**config.mk**
```make
export PLATFORM = asap7
export DESIGN_NAME = mips_cpu_muldiv_ctrl
export DESIGN_NICKNAME = d
export VERILOG_FILES = /design/src/rtl/mips_cpu_muldiv_ctrl.sv
export SDC_FILE = /design/constraint.sdc
export NUM_CORES = 1
export LEC_CHECK = 0
export ABC_AREA = 1
export BUFFER_PORTS_ARGS = -buffer_cell BUFx4_ASAP7_75t_R
export CORE_MARGIN = 2
export CORE_UTILIZATION = 50
export CORNER = BC
export DETAILED_ROUTE_END_ITERATION = 12
export PLACE_DENSITY_LB_ADDON = 0.1
export SLEW_MARGIN = 0
export SYNTH_ARGS = -nofsm -noshare
export SYNTH_HDL_FRONTEND = slang
export SYNTH_SLANG_ARGS = --single-unit
```
**constraint.sdc**
```tcl
# times in ps, capacitances in fF
create_clock -name clk -period 309 [get_ports clk]
set_input_delay 30.9 -clock clk [delete_from_list [all_inputs] [get_ports clk]]
set_output_delay 30.9 -clock clk [all_outputs]
set_load 2 [all_outputs]
```
**src/rtl/mips_cpu_muldiv_ctrl.sv**
```systemverilog
// HI/LO multiply/divide sequencer: shift-add multiply and restoring divide, one bit per cycle.
// Signed ops iterate on magnitudes and fix the signs in FINISH.
module mips_cpu_muldiv_ctrl #(
  parameter int WIDTH = 32
) (
  input  logic             clk,
  input  logic             reset_n,
  input  logic             start,
  input  logic [1:0]       op,
  input  logic [WIDTH-1:0] rs_content,
  input  logic [WIDTH-1:0] rt_content,
  input  logic             mthi,
  input  logic             mtlo,
  output logic [WIDTH-1:0] hi,
  output logic [WIDTH-1:0] lo,
  output logic             busy,
  output logic             done
);
  localparam int CW = (WIDTH > 1) ? $clog2(WIDTH) : 1;
  localparam logic [CW-1:0] LAST = CW'(WIDTH - 1);

  typedef enum logic [1:0] {IDLE, CALC, FINISH} state_t;
  state_t state, state_next;

  logic [WIDTH-1:0]   m_reg;
  logic [2*WIDTH-1:0] p_reg;
  logic [CW-1:0]      cnt;
  logic               div_op, neg_res, neg_rem, div_zero;

  logic               zero_div_in, rs_neg, rt_neg;
  logic [WIDTH-1:0]   rs_mag, rt_mag;

  assign zero_div_in = op[1] && (rt_content == '0);
  assign rs_neg      = op[0] && rs_content[WIDTH-1];
  assign rt_neg      = op[0] && rt_content[WIDTH-1];
  assign rs_mag      = rs_neg ? -rs_content : rs_content;
  assign rt_mag      = rt_neg ? -rt_content : rt_content;

  // p_reg holds {partial product, multiplier} or {partial remainder, dividend/quotient}
  logic [WIDTH:0]     mul_sum, div_tmp, div_diff;
  logic               div_ok;
  logic [WIDTH-1:0]   div_rem;
  logic [2*WIDTH-1:0] mul_next, div_next, prod_fix;
  logic [WIDTH-1:0]   quo_fix, rem_fix;

  assign mul_sum  = {1'b0, p_reg[2*WIDTH-1:WIDTH]} + (p_reg[0] ? {1'b0, m_reg} : {(WIDTH+1){1'b0}});
  assign mul_next = {mul_sum, p_reg[WIDTH-1:1]};
  assign div_tmp  = {p_reg[2*WIDTH-1:WIDTH], p_reg[WIDTH-1]};
  assign div_diff = div_tmp - {1'b0, m_reg};
  assign div_ok   = ~div_diff[WIDTH];
  assign div_rem  = div_ok ? div_diff[WIDTH-1:0] : div_tmp[WIDTH-1:0];
  assign div_next = {div_rem, p_reg[WIDTH-2:0], div_ok};
  assign prod_fix = neg_res ? -p_reg : p_reg;
  assign quo_fix  = neg_res ? -p_reg[WIDTH-1:0] : p_reg[WIDTH-1:0];
  assign rem_fix  = neg_rem ? -p_reg[2*WIDTH-1:WIDTH] : p_reg[2*WIDTH-1:WIDTH];

  always_ff @(posedge clk or negedge reset_n) begin
    if (!reset_n) state <= IDLE;
    else          state <= state_next;
  end

  always_comb begin
    state_next = state;
    busy       = (state != IDLE);
    case (state)
      IDLE:    if (start) state_next = zero_div_in ? FINISH : CALC;
      CALC:    if (cnt == LAST) state_next = FINISH;
      FINISH:  state_next = IDLE;
      default: state_next = IDLE;
    endcase
  end

  always_ff @(posedge clk or negedge reset_n) begin
    if (!reset_n) begin
      hi       <= '0;
      lo       <= '0;
      done     <= 1'b0;
      m_reg    <= '0;
      p_reg    <= '0;
      cnt      <= '0;
      div_op   <= 1'b0;
      neg_res  <= 1'b0;
      neg_rem  <= 1'b0;
      div_zero <= 1'b0;
    end else begin
      done <= 1'b0;
      case (state)
        IDLE: begin
          if (start) begin
            div_op   <= op[1];
            neg_res  <= rs_neg ^ rt_neg;
            neg_rem  <= rs_neg;
            div_zero <= zero_div_in;
            cnt      <= '0;
            if (zero_div_in) begin
              m_reg <= '0;
              p_reg <= {{WIDTH{1'b0}}, rs_content};
            end else if (op[1]) begin
              m_reg <= rt_mag;
              p_reg <= {{WIDTH{1'b0}}, rs_mag};
            end else begin
              m_reg <= rs_mag;
              p_reg <= {{WIDTH{1'b0}}, rt_mag};
            end
          end else begin
            if (mthi) hi <= rs_content;
            if (mtlo) lo <= rs_content;
          end
        end
        CALC: begin
          p_reg <= div_op ? div_next : mul_next;
          cnt   <= (cnt == LAST) ? '0 : cnt + 1'b1;
        end
        FINISH: begin
          done <= 1'b1;
          if (div_zero) begin
            hi <= p_reg[WIDTH-1:0];
            lo <= '1;
          end else if (div_op) begin
            hi <= rem_fix;
            lo <= quo_fix;
          end else begin
            hi <= prod_fix[2*WIDTH-1:WIDTH];
            lo <= prod_fix[WIDTH-1:0];
          end
        end
        default: ;
      endcase
    end
  end
endmodule

```
**asap7_excerpts/config.mk**
```make
# Some lines of asap7/config.mk
# A value set with ?= is a default, which the design's own settings replace.
export DONT_USE_CELLS          = *x1p*_ASAP7* *xp*_ASAP7*
export DONT_USE_CELLS          += SDF* ICG*
export MIN_ROUTING_LAYER       ?= M2
export MIN_CLK_ROUTING_LAYER   ?= M4
export MAX_ROUTING_LAYER       ?= M7
```
**asap7_excerpts/tech.lef**
```lef
# Some lines of asap7/lef/asap7_tech_1x_201209.lef
LAYER M2
  TYPE ROUTING ;
  DIRECTION HORIZONTAL ;
  WIDTH 0.018 ;
  PITCH 0.045 0.036 ;
END M2
LAYER M3
  TYPE ROUTING ;
  DIRECTION VERTICAL ;
  PITCH 0.036 ;
  WIDTH 0.018 ;
END M3
LAYER M4
  TYPE ROUTING ;
  DIRECTION HORIZONTAL ;
  PITCH 0.048 ;
  WIDTH 0.024 ;
END M4
LAYER M5
  TYPE ROUTING ;
  DIRECTION VERTICAL ;
  PITCH 0.048 ;
  WIDTH 0.024 ;
END M5
LAYER M6
  TYPE ROUTING ;
  DIRECTION HORIZONTAL ;
  PITCH 0.064 ;
  WIDTH 0.032 ;
END M6
LAYER M7
  TYPE ROUTING ;
  DIRECTION VERTICAL ;
  PITCH 0.064 ;
  WIDTH 0.032 ;
  TYPE ROUTING ;
  DIRECTION VERTICAL ;
END M7
# Some lines of asap7/lef/asap7sc7p5t_28_R_1x_220121a.lef
SITE asap7sc7p5t
  CLASS CORE ;
  SIZE 0.054 BY 0.270 ;
END asap7sc7p5t
```
**asap7_excerpts/setRC.tcl**
```tcl
# Some lines of asap7/setRC.tcl
# Resistance in kohm and capacitance in fF, per um of wire. Final timing uses extracted values instead.
set_layer_rc -layer M2 -resistance 4.62311E-02 -capacitance 1.84542E-01
set_layer_rc -layer M3 -resistance 3.63251E-02 -capacitance 1.53955E-01
set_layer_rc -layer M4 -resistance 2.03083E-02 -capacitance 1.89434E-01
set_layer_rc -layer M5 -resistance 1.93005E-02 -capacitance 1.71593E-01
set_layer_rc -layer M6 -resistance 1.18619E-02 -capacitance 1.76146E-01
set_layer_rc -layer M7 -resistance 1.25311E-02 -capacitance 1.47030E-01
set_wire_rc -signal -resistance 3.23151E-02 -capacitance 1.73323E-01
set_wire_rc -clock -resistance 5.13971E-02 -capacitance 1.44549E-01
```
**asap7_excerpts/cells.lib**
```liberty
/* Excerpt of the cell library that the flow read, with its values unchanged. Cells: for some kinds
   of gate, the type with the most instances after synthesis (run 1). It also covers part of the
   worst setup path after synthesis (run 1). Some of that path's arcs have their delay table, in
   full. Further tables are examples, with their first few index points only. Units and nominal
   conditions, the same in each file, are given once. Everything else is left out. */
/* asap7/lib/NLDM/asap7sc7p5t_AO_RVT_FF_nldm_211120.lib.gz */
library (asap7sc7p5t_AO_RVT_FF_nldm_211120) {
  delay_model : table_lookup;
  capacitive_load_unit (1,ff);
  leakage_power_unit : "1pW";
  time_unit : "1ps";
  voltage_unit : "1V";
  nom_temperature : 0;
  nom_voltage : 0.77;
  operating_conditions (PVT_0P77V_0C) {
    process : 1;
    temperature : 0;
    voltage : 0.77;
  }
  cell (AO21x1_ASAP7_75t_R) {
    area : 0.08748;
    leakage_power () {
      value : 82.0151;
    }
    pin (Y) {
      direction : output;
      function : "(A1 * A2) + (B)";
    }
    pin (A1) {
      direction : input;
      capacitance : 0.620008;
    }
    pin (A2) {
      direction : input;
      capacitance : 0.634173;
    }
    pin (B) {
      direction : input;
      capacitance : 0.634463;
    }
  }
}
/* asap7/lib/NLDM/asap7sc7p5t_INVBUF_RVT_FF_nldm_220122.lib.gz */
library (asap7sc7p5t_INVBUF_RVT_FF_nldm_211120) {
  lu_table_template (delay_template_7x7_x1) {
    variable_1 : input_net_transition;
    variable_2 : total_output_net_capacitance;
  }
  cell (BUFx6f_ASAP7_75t_R) {
    area : 0.1458;
    pin (Y) {
      direction : output;
      function : "A";
      timing () {
        related_pin : "A";
        timing_sense : positive_unate;
        timing_type : combinational;
        cell_rise (delay_template_7x7_x1) {
          index_1 ("5, 10, 20, 40, 80, 160, 320");
          index_2 ("2.88, 5.76, 11.52, 23.04, 46.08, 92.16, 184.32");
          values ( \
            "11.1796, 12.8783, 15.8158, 21.211, 31.6714, 52.4367, 93.878", \
            "12.7552, 14.4453, 17.3573, 22.7503, 33.1754, 54.0266, 95.4381", \
            "15.2904, 17.0001, 19.9247, 25.3504, 35.7968, 56.5456, 97.9057", \
            "18.7636, 20.5212, 23.5191, 28.9429, 39.4394, 60.216, 101.649", \
            "23.2679, 25.1298, 28.2278, 33.6601, 44.03, 64.9119, 106.453", \
            "28.7549, 30.8306, 34.1025, 39.6278, 50.11, 70.8639, 112.367", \
            "34.8474, 37.2272, 40.9109, 46.8083, 57.3144, 77.7961, 119.399" \
          );
        }
      }
    }
    pin (A) {
      direction : input;
      capacitance : 1.33316;
    }
  }
  cell (INVx1_ASAP7_75t_R) {
    area : 0.04374;
    leakage_power () {
      value : 32.6162;
    }
    pin (Y) {
      direction : output;
      function : "!A";
    }
    pin (A) {
      direction : input;
      capacitance : 0.683716;
    }
  }
}
/* asap7/lib/NLDM/asap7sc7p5t_OA_RVT_FF_nldm_211120.lib.gz */
library (asap7sc7p5t_OA_RVT_FF_nldm_211120) {
  power_lut_template (power_template_7x7_x1) {
    variable_1 : input_transition_time;
    variable_2 : total_output_net_capacitance;
  }
  cell (OAI21x1_ASAP7_75t_R) {
    area : 0.11664;
    leakage_power () {
      value : 91.5746;
    }
    pin (Y) {
      direction : output;
      function : "(!A1 * !A2) + (!B)";
      internal_power () {
        related_pin : "B";
        when : "(!A1 * A2)";
        rise_power (power_template_7x7_x1) {
          index_1 ("5, 10, 20");
          index_2 ("0.72, 1.44, 2.88");
          values ( \
            "0.448331, 0.457, 0.469057", \
            "0.437945, 0.443176, 0.454229", \
            "0.438069, 0.442039, 0.446175" \
          );
        }
      }
    }
    pin (A1) {
      direction : input;
      capacitance : 1.23921;
    }
    pin (A2) {
      direction : input;
      capacitance : 1.07892;
    }
    pin (B) {
      direction : input;
      capacitance : 1.37889;
    }
  }
}
/* asap7/lib/NLDM/asap7sc7p5t_SIMPLE_RVT_FF_nldm_211120.lib.gz */
library (asap7sc7p5t_SIMPLE_RVT_FF_nldm_250407) {
  lu_table_template (delay_template_7x7) {
    variable_1 : input_net_transition;
    variable_2 : total_output_net_capacitance;
  }
  cell (NAND2x1_ASAP7_75t_R) {
    area : 0.08748;
    cell_leakage_power : 73.0228;
    leakage_power () {
      value : 73.0228;
    }
    pin (Y) {
      direction : output;
      function : "(!A) + (!B)";
      timing () {
        related_pin : "A";
        timing_sense : negative_unate;
        timing_type : combinational;
        cell_rise (delay_template_7x7) {
          index_1 ("5, 10, 20, 40, 80, 160, 320");
          index_2 ("0.72, 1.44, 2.88, 5.76, 11.52, 23.04, 46.08");
          values ( \
            "7.75494, 9.7572, 13.6493, 21.2951, 36.4812, 66.7706, 127.311", \
            "9.39398, 11.4082, 15.3268, 23.0008, 38.2052, 68.507, 129.047", \
            "12.2943, 14.6909, 18.764, 26.4519, 41.6977, 72.0438, 132.584", \
            "16.4925, 19.5726, 24.8797, 33.49, 48.736, 79.0879, 139.679", \
            "22.6271, 26.6672, 33.6571, 44.9163, 62.784, 93.2773, 153.858", \
            "31.9254, 37.2873, 46.4897, 61.2265, 84.8613, 121.191, 182.38", \
            "47.13, 54.009, 65.6682, 85.2453, 116.418, 164.373, 238.201" \
          );
        }
      }
    }
    pin (A) {
      direction : input;
      capacitance : 1.07898;
    }
    pin (B) {
      direction : input;
      capacitance : 1.08055;
    }
  }
  cell (NOR2x1_ASAP7_75t_R) {
    area : 0.08748;
    cell_leakage_power : 45.8729;
    leakage_power () {
      value : 45.8729;
    }
    pin (Y) {
      direction : output;
      function : "(!A * !B)";
    }
    pin (A) {
      direction : input;
      capacitance : 1.08944;
    }
    pin (B) {
      direction : input;
      capacitance : 1.10419;
    }
  }
}
```
# Word level (Yosys, flattened, before mapping)
# Cells that the tools add are included.
dict set report word_totals {
  out_inout_bits 66
  word_cells 74
  ff_bits 172
  input_bits 71
}
dict set report op_classes {
  n_reduce_logical 13
  bitwise 2
  n_eq_ne 8
  n_mux 32
  add_sub_neg 8
}
# operator n
set op_table {}
lappend op_table {{32-bit two-way mux} 18}
lappend op_table {{64-bit two-way mux} 3}
lappend op_table {{32-bit negation} 4}
lappend op_table {{32-bit one-hot mux with 2 select lines} 2}
lappend op_table {{64-bit one-hot mux with 2 select lines} 1}
lappend op_table {{64-bit negation} 1}
lappend op_table {{32-bit by 32-bit adder with 33-bit output} 1}
lappend op_table {{33-bit by 32-bit subtractor with 33-bit output} 1}
lappend op_table {{32-bit zero test} 1}
lappend op_table {{5-bit two-way mux} 2}
lappend op_table {{2-bit != test, second input constant} 5}
lappend op_table {{5-bit one-hot mux with 2 select lines} 1}
lappend op_table {{2-bit two-way mux} 3}
lappend op_table {{2-bit AND reduction} 3}
lappend op_table {{3-bit AND reduction} 2}
lappend op_table {{2-bit nonzero test} 3}
lappend op_table {{5-bit by 1-bit adder with 5-bit output, second input constant} 1}
lappend op_table {{5-bit == test, second input constant} 1}
lappend op_table {{2-bit one-hot mux with 2 select lines} 1}
lappend op_table {{1-bit logical AND} 3}
lappend op_table {{2-bit by 1-bit == test with 1-bit output, second input constant} 1}
lappend op_table {{2-bit == test, second input constant} 1}
lappend op_table {{2-bit zero test} 1}
lappend op_table {{1-bit two-way mux} 1}
lappend op_table {{other kinds (2)} 2}

# Longest topological paths before layout
# Gate-level depths: netlist (run 1).
dict set report logic_depth {
  word_depth 6
  ltp_mapped 17
  depth_no_buf 15
}

# Worst setup path after synthesis (run 1)
# OpenSTA, ideal clock, no wires.
dict set report synth_timing {
  kind {flip-flop to flip-flop}
  start {reg p_reg[31]}
  end {reg p_reg[49]}
  required_time_ps 293.9
  period_less_slack_ps 295.4
  setup_ps 15.1
  stages_incl_launch_ff 16
  n_path_buf 2
  arrival_time_ps 280.3
  path_slack_ps 13.6
  path_cell_list {DFFASRHQNx1 -> INVx1 -> NOR2x1 -> FAx1 -> INVx1 -> NOR2x1 -> OAI21x1 -> OAI21x1 -> NAND2x2 -> AOI21x1 -> OAI21x1 -> NAND2x1 -> BUFx6f -> BUFx12f -> AOI211x1 -> OAI21x1}
}
dict set report synth_between {
  elab_chain_cells 4
}
# item line
set synth_lines {}
lappend synth_lines {{start: declaration} 26} ;# logic [2*WIDTH-1:0] p_reg;
lappend synth_lines {{start signal: assignment} 97} ;# p_reg <= {{WIDTH{1'b0}}, rs_content};
lappend synth_lines {{start signal: assignment} 100} ;# p_reg <= {{WIDTH{1'b0}}, rs_mag};
lappend synth_lines {{start signal: assignment} 103} ;# p_reg <= {{WIDTH{1'b0}}, rt_mag};
lappend synth_lines {{33-bit by 32-bit subtractor with 33-bit output} 49} ;# assign div_diff = div_tmp - {1'b0, m_reg};
lappend synth_lines {{32-bit two-way mux} 51} ;# assign div_rem = div_ok ? div_diff[WIDTH-1:0] : div_tmp[WIDTH-1:0];
lappend synth_lines {{64-bit two-way mux} 111} ;# p_reg <= div_op ? div_next : mul_next;
lappend synth_lines {{64-bit one-hot mux with 2 select lines} 87} ;# case (state)
# No other way between the ends.
# A chain may end at the register's enable or synchronous reset.

# Worst setup path in the final report (run 1)
dict set report layout_timing {
  start {reg p_reg[0]}
  end {reg p_reg[56]}
}
dict set report layout_between {
  elab_chain_cells 4
}
# item line
set layout_lines {}
lappend layout_lines {{32-bit two-way mux} 46} ;# assign mul_sum = {1'b0, p_reg[2*WIDTH-1:WIDTH]} + (p_reg[0] ? {1'b0, m_reg} : {(WIDTH+1){1'b0}});
lappend layout_lines {{32-bit by 32-bit adder with 33-bit output} 46}
lappend layout_lines {{64-bit two-way mux} 111}
lappend layout_lines {{64-bit one-hot mux with 2 select lines} 87}
# No other way between the ends.

# The excerpt's cells in the synthesized netlist (run 1)
# cell_type n total_area_um2
set synth_cells_by_type {}
lappend synth_cells_by_type {INVx1 380 16.621}
lappend synth_cells_by_type {NOR2x1 313 27.381}
lappend synth_cells_by_type {NAND2x1 297 25.982}
lappend synth_cells_by_type {AO21x1 269 23.532}
lappend synth_cells_by_type {OAI21x1 245 28.577}
lappend synth_cells_by_type {BUFx6f 17 2.479}
lappend synth_cells_by_type {{other types (40)} 1401 205.491}
lappend synth_cells_by_type {{all cells} 2922 330.062}

# Slew, load and delay along the worst setup path after synthesis (run 1)
# OpenSTA, ideal clock, no wires.
dict set report synth_path_start {
  kind {flip-flop to flip-flop}
  launch_clk_at_ps 0.0
}
# cell_type pins edge_in_out in_slew_ps load_fF cell_delay_ps
set synth_arcs {}
lappend synth_arcs {DFFASRHQNx1 {CLK -> QN} {rise -> fall} 0.0 4.05 49.1}
lappend synth_arcs {INVx1 {A -> Y} {fall -> rise} 32.4 5.22 26.4}
lappend synth_arcs {NOR2x1 {B -> Y} {rise -> fall} 36.9 2.29 17.1}
lappend synth_arcs {FAx1 {CI -> CON} {fall -> rise} 20.0 1.76 23.6}
lappend synth_arcs {INVx1 {A -> Y} {rise -> fall} 40.4 2.13 15.8}
lappend synth_arcs {NOR2x1 {A -> Y} {fall -> rise} 19.5 1.08 10.8}
lappend synth_arcs {OAI21x1 {A2 -> Y} {rise -> fall} 11.7 2.16 10.4}
lappend synth_arcs {OAI21x1 {A2 -> Y} {fall -> rise} 18.4 4.32 20.1}
lappend synth_arcs {NAND2x2 {B -> Y} {rise -> fall} 31.4 2.29 10.2}
lappend synth_arcs {AOI21x1 {A1 -> Y} {fall -> rise} 13.4 1.24 10.1}
lappend synth_arcs {OAI21x1 {A1 -> Y} {rise -> fall} 13.9 2.13 10.2}
lappend synth_arcs {NAND2x1 {A -> Y} {fall -> rise} 17.0 2.03 15.3}
lappend synth_arcs {BUFx6f {A -> Y} {rise -> rise} 19.0 10.03 18.9}
lappend synth_arcs {BUFx12f {A -> Y} {rise -> rise} 13.7 14.15 16.8}
lappend synth_arcs {AOI211x1 {A2 -> Y} {rise -> fall} 12.0 1.08 15.1}
lappend synth_arcs {OAI21x1 {A2 -> Y} {fall -> rise} 20.1 0.62 10.3}
dict set report synth_path_end {
  arrival_time_ps 280.3
  required_time_ps 293.9
  path_slack_ps 13.6
}

==> results.md, run 1 <==
* Clk slew on worst S/H paths at ~13 ps
* # setup viols final at 0
* Pin count of the biggest net entering global routing at 81
* Top cell type's share of synthesized area at 0.1975
* TritonCTS clock tree: done
* Worst Path Class, Setup: flip-flop to flip-flop
* Slowest CP cell: DFFASRHQNx1
* Vias in the first global route at roughly 25000
* Clock Latency Late Sink at 68 ps
* Critical path fanouts, max at 19
* Clk_skew at 14.64 ps
* Routed WL at 10.77 mm
* Total global routing overflow at 0
* Gr usage total at 0.1421
* RSZ-0062 raised after global routing: no
* Status: finished, final reports clean
* Die height at 29.69 um
* Period utilisation layout at 0.9954
* I/O Buffers at 136
* Worst setup EP type: flip-flop
* First-pass GRT wire length at around 15 mm
* Worst-Margin Slew at 228.0 ps
* Fin crit period at 307.6 ps
* TritonCTS Sinks at 172
* Clk root buf: BUFx8
* Mapped Cells at just under 3000
* Ports at approximately 140
* Final setup TNS at 0 ps
* CP peak stage delay at between 40 and 50 ps
* Initial core utilization at 0.5081
* Share of cells above drive strength 1 at 0.3029
* WP data required at about 350 ps
* Critical path launch point type: flip-flop
* Pleak at 226.5 nW
* Top cell by count, worst path: AOI21x1
* CTS Buffer Depth at 2
* Yosys top cell by area: DFFASRHQNx1
* Maxcap violations at 0
* Final hold vios at 0
* CTS H-tree lvls at 4
* Antenna violation net count after detailed routing at 0
* Via count at approximately 28000
* Synth top area cells: DFFASRHQNx1 (20%), OAI21x1 (8.7%), NOR2x1 (8.3%), NAND2x1 (7.9%), AOI21x1 (7.5%)
* DR vias/cell at around 7.9
* Max Slew Vio Count at 0
* DP Cell Count at about 3500
* Register bit total from synthesis at 172
* Cell Chain, Critical Path: BUFx6f, BUFx6f, NOR2x1, XOR2x2, NAND2x1, NOR2x1, AOI21x1, INVx1, AOI21x1, NAND2x1, OAI21x1, AOI21x1, AOI21x1, OAI21x1
* Core Box Area at 649.6 sq um
* Syn Area/Cell at 0.1130 sq um
* Final GP Congestion at 0.6693
* Async SR Flop Fraction at 1.000
* Post-DP HPWL at about 9 mm
* Hold depth at 4
* Warnings, synthesis at 1
* Diode count at 0
* Final #Nets at 3381
* Pwr dens at 36200 nW/um^2
* Peak VDD IR at 10.41 mV
* Final Non-Filler Cells at around 3600
* DR WL/cell at 3.027 um
* Initial DRT Pass Iterations at 4
* CTS Buf Count at 17
* Final Core Density at 0.5754
* Largest register FFs at 64
* Netlist cell types at 46
* Hold_ws at 2.307 ps
* Worst EP arrival at 352 ps
* Die W at about 30 um
* Die ar. at 881.6 sq um
* Rel. slew slack at 0.2876
* Sequential element share of the synthesized area at 0.1975
* R2R depth at 14
* HP Class: input port to flip-flop
* Core Rows at 94
* Top FF cell, synth: DFFASRHQNx1
* Synthesized area at 330.1 sq um
* Iter 0 DRT Violations at 649
* Area Overhead vs Synth at 13.25%
* Residual DRC at 0
* Fmax at 3251 MHz
## layer usage
| metal | vias to the layer above | routed length, um | global-route usage |
|---|---|---|---|
| M1 | 10100 | - | - |
| M2 | 15670 | 3719 | 0.3174 |
| M3 | 2146 | 5264 | 0.2895 |
| M4 | 208 | 1433 | 0.05131 |
| M5 | 0 | 351 | 0.03266 |
| M6 | 0 | 0 | 0 |
| M7 | - | 0 | 0 |
## cell usage in the layout, fill, tap and decap left out, drive strengths merged, types with 139 or more instances in the layout
cell,synthesis,layout
XOR2,139,139
DFFASRHQN,172,172
INV,415,421
NAND2,335,335
BUF,165,379
OAI21,245,245
OA21,171,171
AO21,269,269
NOR2,346,346
TIEHI,1,172
AND2,143,143
AOI21,213,213
## synth_stat cells, drive strengths merged (16+ instances only)
cell type / count
OAI21: 245
OA21: 171
AOI21: 213
INV: 415
NAND2: 335
AND4: 16
AOI22: 50
XNOR2: 31
AND3: 96
XOR2: 139
DFFASRHQN: 172
AND2: 143
NAND3: 30
NOR2: 346
AO221: 19
AO21: 269
BUF: 165
## cell families (layout without fill, tap and decap cells)
group	Yosys count	count (layout)	share of synthesized area
other cells	1	172	0.0001325
fa+ha+maj	3	3	0.001634
flops	172	172	0.1975
xor+xnor	170	170	0.08278
buf+inv	580	808	0.09996
simple gates	1005	1005	0.2908
compound gates	991	991	0.3271
## report_power, final
part / switching, W / internal [W] / total, W
registers: 0.000549 / 0.00144 / 0.00199
clock network: 0.000477 / 0.000569 / 0.00105
logic: 0.00593 / 0.00457 / 0.0105
total: 0.00696 / 0.00658 / 0.0135
## stage by stage
step | cell area, sq um | setup slack (ps) | power, W
floorplan | 337.5 | 13.55 | 0.01044
global placement | 361.8 | 6.679 | 0.01219
detailed placement | 361.8 | 4.924 | 0.01224
CTS | 372.5 | 0.6710 | 0.01330
global route | 373.8 | 0.8640 | 0.01389
finish | 373.8 | 1.421 | 0.01353
## worst paths after layout
kind | endpoint | from | slack [ps]
min reg2reg | lo[8] | lo[8] | 38
min | p_reg[27] | rs_content[27] | 2
max | p_reg[56] | p_reg[0] | 1
max in group asynchronous | state[0] | reset_n | 237
min in group asynchronous | p_reg[49] | reset_n | 7
max reg2reg | p_reg[56] | p_reg[0] | 1
## cell type report
class | count | area [sq um]
Clock buffer | 18 | 5.482
Tap cell | 236 | 6.882
Fill cell | 3793 | 275.8
Timing Repair Buffer | 361 | 34.37
Clock inverter | 14 | 3.397
Sequential cell | 172 | 65.20
Inverter | 415 | 19.07
Tie cell | 172 | 7.523
Multi-Input combinational cell | 2169 | 231.9
## timing repair
item / 4_1_cts / 5_1_grt
resized for setup: 0 / 4
hold buffers: 25 / 0
endpoints found under the setup margin: 0 / 23
setup buffers: 0 / 13
hold endpoints to repair: 57 / 0
## worst max-delay path: cells and delay by family, from the launching register on
kind / cells / cell delay, ps
compound gates: 6 / 73
xor+xnor: 1 / 34
buf+inv: 3 / 50
flops: 1 / 43
simple gates: 4 / 71
Power figures use the tool's default switching activity.
==> inputs of run 2 (changes only) <==
- CORE_UTILIZATION: 50 -> 61
==> run 2 against run 1 <==
  * Clock power down 5%
  * Flip-flop and latch count unchanged
  * Global-route usage up 2.2 points
  * Core utilization up 12 points
  * Register-to-register slack about the same
  * Design area down 1.5%
  * Non-clock buffer count down 41
  * Routed wire length down 4.2%
  * Sequential power about the same
  * Count of clock-buffer cells in the layout up 1
  * Maximum frequency up 0.15%
  * Critical endpoint is now hi[21]
  * Largest cell class unchanged
  * Largest power group unchanged
==> results.md, run 2 (same netlist as run 1, synthesis figures left out) <==
* Worst EP arrival at 356 ps (+5 ps)
* Vias in the first global route at 24310 (-0.94%)
* CTS Buffer Depth at 2 (unchanged)
* Fmax at 3256 MHz (+0.15%)
* Iter 0 DRT Violations at 601 (-7.4%)
* Final #Nets at 3340 (-1.2%)
* Clock Latency Late Sink at 65 ps (-3 ps)
* Pwr dens at 36200 nW/um^2 (about the same)
* WP data required at 358 ps (+5 ps)
* Pleak at 223.5 nW (-1.3%)
* TritonCTS clock tree: done
* Ports at 137 (unchanged)
* CTS Buf Count at 17 (unchanged)
* Critical path buffers and inverters at 2 (-1)
* Period utilisation layout at 0.9939 (-0.001521)
* Clk root buf: BUFx8
* Critical path fanouts, max at 6 (-13)
* Pre-CTS WS at 4.453 ps (-0.4708 ps)
* Cell Chain, Critical Path: BUFx3, BUFx6f, AND2x4, NAND2x2, NOR2x2, NAND2x2, NOR3x2, OAI21x1, NOR3x1, AOI21x1, XOR2x2, OAI21x1, AOI21x1
* TritonCTS Sinks at 172 (unchanged)
* Status: finished, final reports clean
* Commonest non-fill, non-tap cells in the layout: INVx1 (374), NOR2x1 (311), NAND2x1 (294), AO21x1 (269), OAI21x1 (245)
* HP Class: input port to flip-flop
* CP peak stage delay at 51 ps (+8 ps)
* Maxcap violations at 0 (unchanged)
* Initial core utilization at 0.6208 (+0.1127)
* Worst setup EP type: flip-flop
* Pin count of the biggest net entering global routing at 81 (unchanged)
* CTS H-tree lvls at 4 (unchanged)
* Residual DRC at 0 (unchanged)
* Total global routing overflow at 0 (unchanged)
* Core Box Area at 531.7 sq um (-18%)
* Die height at 27.26 um (-8.2%)
* Worst Path Class, Setup: flip-flop to flip-flop
* Die W at 27.26 um (-8.2%)
* Gr usage total at 0.1638 (+0.02168)
* Rel. slew slack at 0.1320 (-0.1556)
* Clk slew on worst S/H paths at 12 ps (about the same)
* DR vias/cell at 8.134 (+2.9%)
* Final hold vios at 0 (unchanged)
* Via count at 28060 (-0.22%)
* Commonest non-fill, non-tap cell in the layout: INVx1
* Die ar. at 743.2 sq um (-16%)
* Filler instances at 2989 (-21%)
* Fin crit period at 307.1 ps (-0.4701 ps)
* # setup viols final at 0 (unchanged)
* Area Overhead vs Synth at 11.52%
* Post-DP HPWL at 8.585 mm (-4.5%)
* Routed WL at 10.32 mm (-4.2%)
* Peak VDD IR at 11.07 mV (+6.3%)
* Slowest CP cell: DFFASRHQNx1
* Antenna violation net count after detailed routing at 0 (unchanged)
* Critical path launch point type: flip-flop
* RSZ-0062 raised after global routing: yes
* Final GP Congestion at 0.7026 (+5.0%)
* Max Slew Vio Count at 0 (unchanged)
* Largest register FFs at 64 (unchanged)
* Share of cells above drive strength 1 at 0.2957 (-0.007189)
* Critical path's top delay family: simple AND/OR/NAND/NOR gates
* Worst-Margin Slew at 277.8 ps (+49.81 ps)
* First-pass GRT wire length at 14.72 mm (-4.5%)
* Worst setup margin at 1.891 ps (+0.4701 ps)
* I/O Buffers at 136 (unchanged)
* Total Power at 0.01333 W (-1.5%)
* Clk_skew at 7.053 ps (-7.583 ps)
* Initial DRT Pass Iterations at 4 (unchanged)
* Core Rows at 85 (-9.6%)
* DR WL/cell at 2.991 um (-1.2%)
* Diode count at 0 (unchanged)
==> run 2: cell count changes in the layout (fill, tap and decap cells not counted), moves of 2 or more <==
| cell | delta |
|---|---|
| BUFx2 | -9 |
| BUFx3 | -32 |
| CKINVDCx10 | -2 |
| INVx3 | +2 |
| NAND2x1 | -3 |
| NAND2x2 | +3 |
==> run 2: what timing repair did <==
action | in CTS | in global routing
hold buffers | 16 | 0
endpoints found under the hold margin | 60 | 0
setup endpoints to repair | 0 | 18
setup buffers | 0 | 21
resized for setup | 0 | 9
==> run 2: where the power goes <==
| part | switching, W | internal (W) |
|---|---|---|
| clock | 0.000434 | 0.000562 |
| sequential | 0.000528 | 0.00145 |
| combinational | 0.00592 | 0.00443 |
| total | 0.00689 | 0.00644 |
==> run 2: metrics by stage <==
step | util | hold WS (ps) | std cells | instance area [sq um] | TNS, ps
floorplan | - | 14.00 | 3093 | 337.5 | 0
global placement | 0.6705 | 38.12 | 3381 | 356.5 | 0
detailed placement | 0.6705 | 38.51 | 3381 | 356.5 | 0
CTS | 0.6882 | 0.5143 | 3429 | 365.9 | 0
global route | 0.6923 | 1.918 | 3450 | 368.1 | -8.751
finish | 0.6923 | 3.612 | 3450 | 368.1 | 0
==> run 2: worst paths after layout <==
path / startpoint / to / slack (ps) / cells past startpoint
min in group asynchronous: reset_n / lo[1] / 11 / 4
setup / recovery: p_reg[0] / hi[21] / 2 / 13
hold reg to reg: lo[10] / lo[10] / 39 / 1
hold / removal: rt_content[29] / m_reg[29] / 4 / 4
max in group asynchronous: reset_n / m_reg[16] / 215 / 5
setup reg to reg: p_reg[0] / hi[21] / 2 / 13
==> run 2: worst register-to-register path, delay by kind of cell (launching register included) <==
| family | cells | stage delay (ps) |
|---|---|---|
| AO/OA/AOI/OAI | 4 | 64 |
| buffers and inverters | 2 | 35 |
| XOR/XNOR | 1 | 33 |
| AND/OR/NAND/NOR | 6 | 111 |
| flip-flops | 1 | 51 |
==> run 2: metal layers <==
| metal | share of wire | routed length, um | global-route usage |
|---|---|---|---|
| M2 | 0.31 | 3248 | 0.3632 |
| M3 | 0.47 | 4838 | 0.3197 |
| M4 | 0.18 | 1806 | 0.07368 |
| M5 | 0.039 | 404 | 0.04394 |
| M6 | 0.00087 | 9 | 0 |
| M7 | 0.0011 | 11 | 0.001510 |
==> run 2: area by class of cell <==
class	instances	area, sq um	area share
multi-input combinational	2169	232.1	0.6306
sequential	172	65.20	0.1771
timing repair buffer	320	30.91	0.08397
inverter	415	19.07	0.05181
tie	172	7.523	0.02044
clock buffer	19	5.657	0.01537
tap	170	4.957	0.01347
clock inverter	13	2.639	0.007169
==> inputs of run 3 (changes only) <==
- SETUP_SLACK_MARGIN: unset -> 2.0
==> run 3 against run 2 <==
  * Hold slack better by 0.53 ps
  * Critical path depth increased by 1
  * Largest power group unchanged
  * Worst setup slack better by 2.0 ps
  * Sequential share of layout area about the same
  * Clock power is essentially flat
  * Largest cell class unchanged
==> results.md, run 3 (same netlist as run 1, synthesis figures left out) <==
* Rel. slew slack at 0.1317 (-0.0002770)
* Critical path launch point type: flip-flop
* CTS Buffer Depth at 2 (unchanged)
* Die height at 27.26 um (unchanged)
* Worst EP arrival at 351 ps (-5 ps)
* Post-DP HPWL at 8.585 mm (unchanged)
* Filler instances at 2988 (-0.033%)
* Share of cells above drive strength 1 at 0.2975 (+0.001771)
* Clk_skew at 7.041 ps (-0.01231 ps)
* Core Box Area at 531.7 sq um (unchanged)
* Period utilisation layout at 0.9874 (-0.006491)
* Maxcap violations at 0 (unchanged)
* Critical path fanouts, max at 14 (+8)
* Int Power at 0.006471 W (+0.47%)
* Final Core Density at 0.6934 (+0.001015)
* Flop pwr share at 0.148 (about the same)
* Pwr dens at 36260 nW/um^2 (+0.16%)
* Hold_ws at 4.138 ps (+0.5263 ps)
* Final #Nets at 3344 (+0.12%)
* WP data required at 355 ps (-3 ps)
* Largest register FFs at 64 (unchanged)
* Die ar. at 743.2 sq um (unchanged)
* DR WL/cell at 2.988 um (-0.11%)
* Antenna violation net count after detailed routing at 0 (unchanged)
* M4 WL post-DR at 1.826 mm (+1.1%)
* Clock Latency Late Sink at 65 ps (about the same)
* Commonest non-fill, non-tap cell in the layout: INVx1
* Die W at 27.26 um (unchanged)
* Final GP Congestion at 0.7026 (unchanged)
* Worst R2R Setup Slack at 4 ps (+2 ps)
* Pre-CTS WS at 4.453 ps (unchanged)
* Initial DRT Pass Iterations at 4 (unchanged)
* Residual DRC at 0 (unchanged)
* M3 WL post-DR at 4.837 mm (about the same)
* TritonCTS clock tree: done
* Total global routing overflow at 0 (unchanged)
* Fin crit period at 305.1 ps (-2.006 ps)
* DR vias/cell at 8.113 (-0.26%)
* Clock power frac at 0.074 (about the same)
* Commonest non-fill, non-tap cells in the layout: INVx1 (373), NOR2x1 (310), NAND2x1 (293), AO21x1 (269), OAI21x1 (245)
* Fmax at 3278 MHz (+0.66%)
* Max Used Layer: M7
* Comb pwr share at 0.778 (about the same)
* HP Class: input port to flip-flop
* Worst setup EP type: flip-flop
* Pleak at 224.0 nW (+0.19%)
* TritonCTS Sinks at 172 (unchanged)
* CTS H-tree lvls at 4 (unchanged)
* Status: finished, final reports clean
* RSZ-0062 raised after global routing: yes
* # setup viols final at 0 (unchanged)
* Ports at 137 (unchanged)
* Worst Path Class, Setup: flip-flop to flip-flop
* Final setup TNS at 0 ps (unchanged)
* Core Rows at 85 (unchanged)
* Area Overhead vs Synth at 11.68%
* M2 wire length at 3.240 mm (-0.25%)
* Max Slew Vio Count at 0 (unchanged)
* Total Power at 0.01337 W (+0.31%)
* Via count at 28020 (-0.14%)
* Clk slew on worst S/H paths at 12 ps (about the same)
* Peak VDD IR at 11.05 mV (-0.22%)
* Diode count at 0 (unchanged)
* I/O Buffers at 136 (unchanged)
* CTS Buf Count at 17 (unchanged)
* Gr usage total at 0.1638 (unchanged)
* Worst-Margin Slew at 277.9 ps (+0.08851 ps)
* Sw Pwr at 0.006896 W (+0.15%)
* Sw frac at 0.5159 (-0.0008049)
* Initial core utilization at 0.6208 (unchanged)
* Clk root buf: BUFx8
* Worst setup margin at 3.897 ps (+2.006 ps)
* Pin count of the biggest net entering global routing at 81 (unchanged)
* First-pass GRT wire length at 14.72 mm (unchanged)
* Final hold vios at 0 (unchanged)
* Routed WL at 10.32 mm (about the same)
* Iter 0 DRT Violations at 624 (+3.8%)
* Vias in the first global route at 24310 (-0.0041%)
run 3: changes by cell type in the layout (fill, tap and decap cells not counted):
| cell | previous run | this run |
|---|---|---|
| BUFx3 | 148 | 150 |
| BUFx4f | 0 | 2 |
| INVx1 | 374 | 373 |
| INVx2 | 27 | 28 |
| NAND2x1 | 294 | 293 |
| NAND2x2 | 41 | 42 |
| NOR2x1 | 311 | 310 |
| NOR2x2 | 35 | 36 |
run 3: cell type report:
type / count / area (sq um) / area share
Inverter: 415 / 19.09 / 0.05177
Sequential cell: 172 / 65.20 / 0.1769
Tap cell: 170 / 4.957 / 0.01345
Clock buffer: 19 / 5.657 / 0.01535
Clock inverter: 13 / 2.639 / 0.007159
Tie cell: 172 / 7.523 / 0.02041
Multi-Input combinational cell: 2169 / 232.2 / 0.6300
Timing Repair Buffer: 324 / 31.32 / 0.08496
run 3: what timing repair did:
action / in CTS / in global routing
pin swaps: 1 / 12
hold buffers: 16 / 0
setup buffers: 0 / 25
gates cloned: 0 / 0
endpoints found under the setup margin: 1 / 30
gates resized for setup: 0 / 14
hold endpoints to repair: 60 / 0
run 3: worst max-delay path: stages (launching register included):
cell         delay (ps)
DFFASRHQNx1          51
BUFx6f               23
BUFx3                23
NOR2x2               10
XOR2x2               32
NAND2x1              14
NOR2x1               17
AND2x2               18
OAI21x1              12
AOI21x1              19
AOI21x1              13
AND2x2               19
NOR2x1               11
OAI21x1               9
NAND2x1              10
run 3: metal layers:
layer  track usage  vias up
M7        0.001510        -
M6               0        2
M5         0.04394       14
M4         0.07368      269
M3          0.3197     2589
M2          0.3632    15120
M1               -    10030
run 3: power by group through the flow:
| stage | registers, W | logic, W | clock network (W) |
|---|---|---|---|
| 2_1_floorplan | 0.00179 | 0.00865 | 0 |
| 3_3_place_gp | 0.00196 | 0.0100 | 0 |
| 3_5_place_dp | 0.00197 | 0.0101 | 0 |
| 4_1_cts | 0.00195 | 0.0101 | 0.000995 |
| 5_1_grt | 0.00199 | 0.0106 | 0.00103 |
| 6_report | 0.00197 | 0.0104 | 0.000995 |
run 3: final timing paths:
path	from	to	depth (start not counted)
min in group asynchronous	reset_n	lo[1]	4
setup / recovery	p_reg[0]	p_reg[62]	14
max in group asynchronous	reset_n	cnt[0]	5
hold reg to reg	lo[10]	lo[10]	1
hold / removal	rt_content[29]	m_reg[29]	4
setup reg to reg	p_reg[0]	p_reg[62]	14
run 3: metrics by stage:
| step | cells | cell area [sq um] |
|---|---|---|
| floorplan | 3093 | 337.5 |
| global placement | 3381 | 356.5 |
| detailed placement | 3381 | 356.5 |
| CTS | 3429 | 365.9 |
| global route | 3454 | 368.6 |
| finish | 3454 | 368.6 |
